==> config.mk <==
export PLATFORM = ihp-sg13g2
export DESIGN_NAME = mem_arbiter
export DESIGN_NICKNAME = d
export VERILOG_FILES = /design/src/rtl/mem_arbiter.sv
export SDC_FILE = /design/constraint.sdc
export NUM_CORES = 1
export LEC_CHECK = 0
export BUFFER_PORTS_ARGS = -buffer_cell sg13g2_buf_4
export CAP_MARGIN = 20
export CORE_MARGIN = 24
export CORE_UTILIZATION = 30
export DETAILED_ROUTE_END_ITERATION = 16
export PLACE_DENSITY = 0.58
export SYNTH_ARGS = -nofsm -noshare
export SYNTH_HDL_FRONTEND = slang
export SYNTH_SLANG_ARGS = --single-unit
==> constraint.sdc <==
create_clock -name clock -period 2.27 [get_ports clock]
set_input_delay 0.454 -clock clock [delete_from_list [all_inputs] [get_ports clock]]
set_output_delay 0.454 -clock clock [all_outputs]
set_load 0.05 [all_outputs]
==> src/rtl/mem_arbiter.sv <==
// Round-robin arbiter putting two single-byte masters onto one shared RAM port.
// Each transaction is IDLE -> ACCESS -> RESP. The RAM samples on the falling edge inside ACCESS.
module mem_arbiter #(
  parameter int DATAWIDTH   = 8,
  parameter int ADRESSWIDTH = 12
) (
  input  logic                   clock,
  input  logic                   reset,
  input  logic                   m0_req,
  input  logic                   m0_we,
  input  logic [ADRESSWIDTH-1:0] m0_address,
  input  logic [DATAWIDTH-1:0]   m0_dataout,
  output logic [DATAWIDTH-1:0]   m0_datain,
  output logic                   m0_ack,
  input  logic                   m1_req,
  input  logic                   m1_we,
  input  logic [ADRESSWIDTH-1:0] m1_address,
  input  logic [DATAWIDTH-1:0]   m1_dataout,
  output logic [DATAWIDTH-1:0]   m1_datain,
  output logic                   m1_ack,
  output logic [ADRESSWIDTH-1:0] ram_address,
  output logic                   ram_we,
  output logic [DATAWIDTH-1:0]   ram_dataout,
  input  logic [DATAWIDTH-1:0]   ram_datain,
  output logic                   busy,
  output logic                   grant
);

  typedef enum logic [1:0] {IDLE, ACCESS, RESP} state_t;

  state_t                 state_q, state_d;
  logic                   last_q, last_d;
  logic                   grant_q, grant_d;
  logic [ADRESSWIDTH-1:0] ram_address_q, ram_address_d;
  logic                   ram_we_q, ram_we_d;
  logic [DATAWIDTH-1:0]   ram_dataout_q, ram_dataout_d;
  logic [DATAWIDTH-1:0]   m0_datain_q, m0_datain_d;
  logic [DATAWIDTH-1:0]   m1_datain_q, m1_datain_d;
  logic                   m0_ack_q, m0_ack_d;
  logic                   m1_ack_q, m1_ack_d;
  logic                   sel;

  always_ff @(posedge clock) begin
    if (reset) begin
      state_q       <= IDLE;
      last_q        <= 1'b1;
      grant_q       <= 1'b0;
      ram_address_q <= '0;
      ram_we_q      <= 1'b0;
      ram_dataout_q <= '0;
      m0_datain_q   <= '0;
      m1_datain_q   <= '0;
      m0_ack_q      <= 1'b0;
      m1_ack_q      <= 1'b0;
    end else begin
      state_q       <= state_d;
      last_q        <= last_d;
      grant_q       <= grant_d;
      ram_address_q <= ram_address_d;
      ram_we_q      <= ram_we_d;
      ram_dataout_q <= ram_dataout_d;
      m0_datain_q   <= m0_datain_d;
      m1_datain_q   <= m1_datain_d;
      m0_ack_q      <= m0_ack_d;
      m1_ack_q      <= m1_ack_d;
    end
  end

  always_comb begin
    state_d       = state_q;
    last_d        = last_q;
    grant_d       = grant_q;
    ram_address_d = ram_address_q;
    ram_dataout_d = ram_dataout_q;
    m0_datain_d   = m0_datain_q;
    m1_datain_d   = m1_datain_q;
    ram_we_d      = 1'b0;
    m0_ack_d      = 1'b0;
    m1_ack_d      = 1'b0;
    sel           = 1'b0;
    case (state_q)
      IDLE: begin
        if (m0_req || m1_req) begin
          // On a tie the master not served last wins; otherwise the lone requester.
          sel           = (m0_req && m1_req) ? ~last_q : m1_req;
          grant_d       = sel;
          last_d        = sel;
          ram_address_d = sel ? m1_address : m0_address;
          ram_dataout_d = sel ? m1_dataout : m0_dataout;
          ram_we_d      = sel ? m1_we : m0_we;
          state_d       = ACCESS;
        end
      end
      ACCESS: begin
        if (grant_q) begin
          m1_datain_d = ram_datain;
          m1_ack_d    = 1'b1;
        end else begin
          m0_datain_d = ram_datain;
          m0_ack_d    = 1'b1;
        end
        state_d = RESP;
      end
      RESP:    state_d = IDLE;
      default: state_d = IDLE;
    endcase
  end

  assign m0_datain   = m0_datain_q;
  assign m1_datain   = m1_datain_q;
  assign m0_ack      = m0_ack_q;
  assign m1_ack      = m1_ack_q;
  assign ram_address = ram_address_q;
  assign ram_we      = ram_we_q;
  assign ram_dataout = ram_dataout_q;
  assign busy        = (state_q != IDLE);
  assign grant       = grant_q;

endmodule

Word-level counts from Yosys, hierarchy flattened:

Cells that the tools add are included.

* register bits: 43
* output and inout port bits: 41

* mux-type cells: 8
* equality and inequality tests: 2
* bitwise gates (word level): 5
* reductions and logical operators: 9

Operators by type and width (number)
* $mux 12: 1
* $mux 8: 1
* $reduce_and 2->1: 3
* $not 1->1: 5
* $mux 1: 4
* $pmux 2 s2: 1
* $reduce_or 3->1: 1
* $eq 2x1->1 const B: 1
* $logic_not 2->1: 1
* $mux 2: 1
* $ne 2x2->1 const B: 1
* $reduce_bool 2->1: 1
* $reduce_or 2->1: 1
* $logic_and 1x1->1: 1
* $logic_or 1x1->1: 1

Longest topological paths before layout:

Gate-level depths: netlist of run 1.

* depth after elaboration: 3
* depth in mapped cells: 5
* gate-level depth less buffers: 4

Worst setup path after synthesis of run 1:

OpenSTA, ideal clock, no wires.

* path kind: input to register
* start: input m1_req
* end: register ram_address_q[11] (netlist: ram_address[11])
* arrival time: 0.881 ns
* setup slack: 1.251 ns
* required time: 2.131 ns
* library setup time: 0.139 ns
* stages on the path: 5
* path buffers: 2
* cell sequence: buf_8 buf_4 and2_1 a221oi_1 a221oi_1

* cells in the longest elaborated chain, start to end: 3

RTL lines
* from (decl): RTL line 15 `input logic m1_req,`
* $logic_and 1x1->1: RTL line 85 `sel = (m0_req && m1_req) ? ~last_q : m1_req;`
* $mux 1: RTL line 85
* $mux 12: RTL line 88 `ram_address_d = sel ? m1_address : m0_address;`
* to (signal assigned): RTL line 59 `ram_address_q <= ram_address_d;`
* to (decl): RTL line 34 `logic [ADRESSWIDTH-1:0] ram_address_q, ram_address_d;`

Several ways; a longest one is shown, not always the timed one.
A chain may end at the register's enable or synchronous reset.

Worst setup path in the final report of run 1:

* start: register grant_q (netlist: grant)
* end: output grant

RTL lines
* from (decl): RTL line 33 `logic grant_q, grant_d;`
* from (signal assigned): RTL line 58 `grant_q <= grant_d;`
* to (decl): RTL line 26 `output logic grant`

No word-level cell between the ends.

==> impl_metrics.tcl, run 1 <==
set metrics [dict create \
    status "finished, final reports clean" \
    hold_path_class "flop to flop" \
    synth_area_leader_cell "dfrbpq_1" \
    hpwl_mm 9.10 \
    area_growth_pct 40.4 \
    place_ws_ns 0.788 \
    clock-sinks 43 \
    grt_max_degree 9 \
    fill_cells 847 \
    cts_setup_buffers 0 \
    fin_worst_skew_ns 0.00402 \
    final_common_cell "buf_4" \
    io_pins 95 \
    drt-total-wl_mm 10.8 \
    max_stage_delay_ns 0.22 \
    ys_types 22 \
    startpoint "grant" \
    p_total_mw 1.82 \
    place_area_mm2 0.00577 \
    vias 2225 \
    final_hold_viol_count 0 \
    worstMarginPinSlew_ns 0.208 \
    clk_path_buf_depth 2 \
    num-nets-final 454 \
    vdd_drop_max_mv 6.26 \
    clk_pin_slew_ns 0.05 \
    wl_metal2_mm 5.30 \
    synth.area.top_cells "dfrbpq_1 50%, a221oi_1 14%, o21ai_1 6.7%" \
    max_slew_margin 0.917 \
    finalMaxSlewViolations 0 \
    cp-start-kind "flop" \
    taps 0 \
    fp.dieW_um 167 \
    final_cell_mix "103 x buf_4, 43 x dfrbpq_1, 43 x tiehi" \
    wl_metal4_um 161 \
    fin_ws_ns 1.01 \
    fp.dieH_um 167 \
    syn_avg_cell_area_um2 17.1 \
    wl_metal3_mm 5.34 \
    period_needed_ns 1.26 \
    crit_buf_inv 2 \
    rsz0062_at_grt "false" \
    drc 0 \
    crit_family "buffers and inverters" \
    drtAntennaViolNets 0 \
    coreArea_mm2 0.0134 \
    seqCellArea_mm2 0.00211 \
    max_cap_viol_count 0 \
    cts.hold.buffers_added 0 \
    syn_area_mm2 0.00423 \
    die_area_mm2 0.0278 \
    fin_cells 403 \
    routed_via_density 5.52 \
    hold_ws_ns 0.308 \
    path_class "flop to output pin" \
    drv_fanout 0 \
    setup_tns_ns 0 \
    timing.fmax_mhz 793 \
    num_rows 30 \
    wire_per_inst_um 26.8 \
    r2r_start "last_q" \
    critPathArrivalTime_ns 0.81 \
    grt_pass1_vias 2473 \
    root_buffer "buf_4" \
    yosys_warnings 1 \
    grt_antenna_before_repair 0 \
    diodes 0 \
    drive_gt1_frac 0.270 \
    numCtsBuffers 9 \
    grt_pass1_wl_mm 16.8 \
    crit_slowest_cell "dfrbpq_1" \
    synthCells 247 \
    cts_resized 0 \
    cts_max_level 3 \
    crit_path_cell_trace "buf_1 > buf_4" \
    tritoncts "done" \
    finalCritPeriodShare 0.556 \
    yosysSeqAreaShare 0.498 \
    grt-ovfl-total 0 \
    synth_top_area_frac 0.498 \
    cp-end-kind "output pin" \
    track_usage 0.0537 \
    hold_start "m1_datain[3]" \
    initial_core_util 0.314 \
    clkLatencyLatePin_ns 0.23 \
    post-route-util 0.441 \
    gp_congestion 0.527 \
    path_max_fanout 8 \
    first_pass_iters 4 \
    leakage_nw 501 \
    p_per_area_mw_per_mm2 307 \
    portBuffers 94 \
    ys_seq_elements 43 \
    design_area_mm2 0.00593 \
    crit_required_ns 1.82 \
    dp_cells 389 \
    drt_iter0_drc 156 \
    multi_input_area_mm2 0.00160 \
    setup_violations 0 \
]
## registers in the layout, summed over array words and instances (netlist names), 2 cells and up
register	count
ram_dataout	8
m0_datain	8
m1_datain	8
ram_address	12
state_q	2
## report_power, final
group	internal (mW)	switching, mW	total [mW]
clock network	0.152	0.176	0.329
logic	0.155	0.224	0.379
registers	1.09	0.0220	1.12
## metal layers
| layer | GRT usage | share of wire |
|---|---|---|
| Metal5 | 0 | 0 |
| Metal4 | 0.000477 | 0.015 |
| Metal3 | 0.0931 | 0.49 |
| Metal2 | 0.125 | 0.49 |
## kinds of logic (layout without fill, tap and decap cells)
| logic type | Yosys count | in the layout | share of synthesized area |
|---|---|---|---|
| AO/OA/AOI/OAI | 90 | 90 | 0.245 |
| buffers and inverters | 53 | 167 | 0.121 |
| flip-flops | 43 | 43 | 0.498 |
| other | 1 | 43 | 0.00172 |
| AND/OR/NAND/NOR | 60 | 60 | 0.134 |
## synthesized netlist by cell type
cell	n
dfrbpq_1	43
nand2b_1	2
buf_1	6
or3_1	1
nand3b_1	9
tiehi	1
inv_1	22
buf_8	6
nor2b_1	1
a221oi_1	40
buf_2	10
o21ai_1	31
nor2_2	2
buf_4	7
nor3_1	1
inv_2	2
and2_1	21
a21oi_1	19
nand3_1	10
nand2_1	10
nor2_1	2
nor2b_2	1
## area by class of cell
type	count	share of cell area
sequential	43	0.355
timing repair buffer	129	0.273
multi-input combinational	150	0.270
tie	43	0.0526
inverter	24	0.0226
clock buffer	9	0.0220
clock inverter	5	0.00459
## final timing paths
path                     to  slack, ns  cells after the start
min reg2reg    m1_datain[3]       0.31                      2
max reg2reg  ram_dataout[6]       1.09                      5
min            m1_datain[3]       0.31                      2
max                   grant       1.01                      2
## worst reg2reg max path: cells and delay by family (launching register included)
kind                   cells  stage delay, ns
buffers and inverters      2            0.38
DFF                        1            0.22
AOI/OAI and AO/OA          2            0.24
and+or+nand+nor            1            0.20
(Power assumes the default switching activity.)
==> run 2: changes to the inputs <==
==> constraint.sdc (replaced) <==
create_clock -name clock -period 1.2 [get_ports clock]
set_input_delay 0.24 -clock clock [delete_from_list [all_inputs] [get_ports clock]]
set_output_delay 0.24 -clock clock [all_outputs]
set_load 0.05 [all_outputs]
==> impl_metrics.tcl, run 2 (same netlist as run 1, synthesis figures left out) <==
set metrics [dict create \
    num_rows 30 \
    max_slew_margin 0.916 \
    fin_ws_ns 0.110 \
    worstMarginPinSlew_ns 0.212 \
    first_pass_iters 4 \
    hpwl_mm 9.08 \
    grt_antenna_before_repair 0 \
    numCtsBuffers 9 \
    hold_start "reset" \
    tritoncts "done" \
    p_per_area_mw_per_mm2 578 \
    fp.dieW_um 167 \
    setup_tns_ns 0 \
    max_cap_viol_count 0 \
    drive_gt1_frac 0.293 \
    vias 2219 \
    path_max_fanout 8 \
    clk_pin_slew_ns 0.05 \
    fp.dieH_um 167 \
    p_total_mw 3.49 \
    gp_congestion 0.548 \
    period_needed_ns 1.09 \
    vdd_drop_max_mv 13.4 \
    final_hold_viol_count 0 \
    crit_buf_inv 3 \
    crit_path_cell_trace "nor2_2 > inv_4 > buf_8 > buf_4" \
    drt_iter0_drc 61 \
    drv_fanout 0 \
    largest_reg_flops 12 \
    setup_violations 0 \
    num-nets-final 461 \
    crit_required_ns 0.96 \
    grt_pass1_wl_mm 16.6 \
    grt_pass1_vias 2454 \
    clkLatencyLatePin_ns 0.23 \
    final_common_cell "buf_4" \
    diodes 0 \
    area_growth_pct 42.7 \
    clock-sinks 43 \
    finalMaxSlewViolations 0 \
    crit_slowest_cell "dfrbpq_1" \
    cts.hold.buffers_added 0 \
    coreArea_mm2 0.0134 \
    cp-end-kind "output pin" \
    portBuffers 94 \
    post-route-util 0.449 \
    place_ws_ns 0.126 \
    grt_max_degree 9 \
    leakage_nw 500 \
    clk_path_buf_depth 2 \
    rsz0062_at_grt "false" \
    taps 0 \
    die_area_mm2 0.0278 \
    r2r_start "state_q[1]" \
    cts_setup_buffers 0 \
    wire_per_inst_um 26.5 \
    path_class "flop to output pin" \
    drtAntennaViolNets 0 \
    critPathArrivalTime_ns 0.85 \
    grt-ovfl-total 0 \
    hold_path_class "primary input to flop" \
    timing.fmax_mhz 918 \
    cp-start-kind "flop" \
    final_cell_mix "105 x buf_4, 43 x tiehi, 42 x dfrbpq_1" \
    startpoint "state_q[1]" \
    drc 0 \
    routed_via_density 5.41 \
    finalCritPeriodShare 0.908 \
    io_pins 95 \
    status "finished, final reports clean" \
    fin_worst_skew_ns 0.00491 \
    drt-total-wl_mm 10.9 \
    cts_max_level 3 \
    crit_family "buffers and inverters" \
    fill_cells 826 \
    root_buffer "buf_4" \
    track_usage 0.0535 \
    initial_core_util 0.314 \
    max_stage_delay_ns 0.21 \
]
-- run 2: changes by cell type in the layout (fill, tap and decap cells not counted), sizes merged --
cell	change
buf	+7
-- run 2: per-layer routing --
layer / track usage / vias up / wire [um]
Metal3: 0.0939 / 18 / 5510
Metal5: 0 / - / 0
Metal2: 0.122 / 993 / 5250
Metal4: 0.000954 / 0 / 105
Metal1: - / 1208 / -
-- run 2: where the power goes --
part	internal [mW]	switching, mW
registers	2.07	0.0446
clock network	0.288	0.347
logic	0.312	0.425
total	2.67	0.816
-- run 2: layout make-up --
class	instances	area, um^2	share of cell area
Sequential cell	43	2110	0.350
Timing Repair Buffer	136	1710	0.284
Multi-Input combinational cell	150	1600	0.265
Tie cell	43	312	0.0517
Inverter	24	138	0.0229
Clock buffer	9	131	0.0217
Clock inverter	5	27.2	0.00451
-- run 2: timing repair --
item	CTS	global route
hold endpoints to repair	0	0
gates resized for setup	1	4
endpoints found under the setup margin	1	1
-- run 2: per-stage QoR --
step / hold WS [ns] / instances / instance area [um^2]
after floorplan: 0.287 / 289 / 4530
after global placement: 0.291 / 396 / 5850
after detailed placement: 0.296 / 396 / 5850
after CTS: 0.166 / 410 / 6010
after global routing: 0.158 / 410 / 6030
final: 0.175 / 410 / 6030
-- run 2: final timing paths --
kind                            cells past startpoint             end  slack, ns
worst max-delay path                                4            busy       0.11
worst max register to register                      4  ram_address[6]       0.16
worst min-delay path                                2  ram_dataout[1]       0.18
worst min register to register                      2    m1_datain[4]       0.31
==> run 3: changes to the inputs <==
--- a/config.mk
+++ b/config.mk
@@ -11,6 +11,7 @@
 export CORE_UTILIZATION = 30
 export DETAILED_ROUTE_END_ITERATION = 16
 export PLACE_DENSITY = 0.58
+export SETUP_SLACK_MARGIN = 0.4
 export SYNTH_ARGS = -nofsm -noshare
 export SYNTH_HDL_FRONTEND = slang
 export SYNTH_SLANG_ARGS = --single-unit
==> impl_metrics.tcl, run 3 (same netlist as run 1, synthesis figures left out) <==
set metrics [dict create \
    numCtsBuffers 9 \
    grt_max_degree 9 \
    timing.fmax_mhz 959 \
    vdd_drop_max_mv 5.86 \
    clk_pin_slew_ns 0.05 \
    diodes 0 \
    track_usage 0.0549 \
    max_cap_viol_count 0 \
    wl_metal3_mm 5.46 \
    die_area_mm2 0.0278 \
    fp.dieW_um 167 \
    finalMaxSlewViolations 0 \
    final_hold_viol_count 0 \
    vias 2435 \
    grt_pass1_wl_mm 17.1 \
    wire_per_inst_um 25.3 \
    clk_path_buf_depth 2 \
    portBuffers 94 \
    place_ws_ns 0.0968 \
    area_growth_pct 64.9 \
    drt-total-wl_mm 11.4 \
    coreArea_mm2 0.0134 \
    gp_congestion 0.531 \
    largest_reg_flops 12 \
    wl_metal4_um 206 \
    leakage_nw 463 \
    routed_via_density 5.40 \
    cp-start-kind "flop" \
    cp-end-kind "output pin" \
    worstMarginPinSlew_ns 0.169 \
    path_class "flop to output pin" \
    io_pins 95 \
    hold_path_class "primary input to flop" \
    cts_max_level 3 \
    taps 0 \
    rsz0062_at_grt "true" \
    fin_ws_ns 0.157 \
    crit_required_ns 0.96 \
    dp_cells 393 \
    hold_ws_ns 0.169 \
    grt_antenna_before_repair 0 \
    tritoncts "done" \
    status "finished, final reports clean" \
    reg2reg_depth 10 \
    hpwl_mm 8.94 \
    first_pass_iters 4 \
    path_max_fanout 5 \
    grt-ovfl-total 0 \
    setup_tns_ns 0 \
    period_needed_ns 1.04 \
    clkLatencyLatePin_ns 0.23 \
    num-nets-final 502 \
    finalCritPeriodShare 0.869 \
    drive_gt1_frac 0.390 \
    drv_fanout 0 \
    final_cell_mix "67 x buf_4, 59 x buf_1, 47 x buf_8" \
    final_common_cell "buf_4" \
    fin_cells 451 \
    drt_iter0_drc 134 \
    setup_violations 0 \
    initial_core_util 0.314 \
    cts.hold.buffers_added 0 \
    min_path_cells 2 \
    wl_metal2_mm 5.75 \
    p_per_area_mw_per_mm2 536 \
    fin_worst_skew_ns 0.00684 \
    drtAntennaViolNets 0 \
    critPathArrivalTime_ns 0.80 \
    drc 0 \
    clock-sinks 43 \
    num_rows 30 \
    fp.dieH_um 167 \
    grt_pass1_vias 2522 \
    max_slew_margin 0.933 \
    root_buffer "buf_4" \
]
-- run 3: stage by stage --
step / instance area [um^2] / total power, mW / utilization
final: 6970 / 3.74 / 0.518
after global routing: 6970 / 3.90 / 0.518
after CTS: 6730 / 3.72 / 0.501
after detailed placement: 5820 / 2.87 / 0.433
after global placement: 5820 / 2.86 / 0.433
after floorplan: 4530 / 2.58 / -
-- run 3: area by class of cell --
| cell class | count | area [um^2] |
|---|---|---|
| Fill cell | 796 | 6480 |
| Timing Repair Buffer | 177 | 2570 |
| Sequential cell | 43 | 2180 |
| Multi-Input combinational cell | 150 | 1620 |
| Tie cell | 43 | 312 |
| Inverter | 24 | 134 |
| Clock buffer | 9 | 131 |
| Clock inverter | 5 | 27.2 |
-- run 3: metal layers --
layer	GRT usage	part of all wire	vias to the layer above
Metal1	-	-	1292
Metal2	0.128	0.50	1100
Metal3	0.0948	0.48	43
Metal4	0	0.018	0
Metal5	0	0	-
-- run 3: what timing repair did --
action	in CTS	in global routing
pin swaps	26	3
setup buffers	24	20
endpoints found under the setup margin	77	81
gates resized for setup	88	23
cloned	0	0
-- run 3: worst max-delay path, cell delays in order (launching register included) --
cell and delay [ns]:
dfrbpq_2 0.19, nor2_2 0.07, buf_1 0.10, inv_2 0.05, buf_8 0.08, buf_16 0.08
-- run 3: final timing paths --
check	from	to	slack (ns)
setup / recovery	state_q[0]	busy	0.16
hold / removal	reset	ram_dataout[4]	0.17
setup reg to reg	state_q[0]	grant	0.19
hold reg to reg	m1_datain[1]	m1_datain[1]	0.32
-- run 3: where the power goes --
group / switching, mW / total (mW) / internal, mW
Combinational: 0.461 / 0.962 / 0.501
Clock: 0.330 / 0.619 / 0.288
Sequential: 0.0579 / 2.16 / 2.10
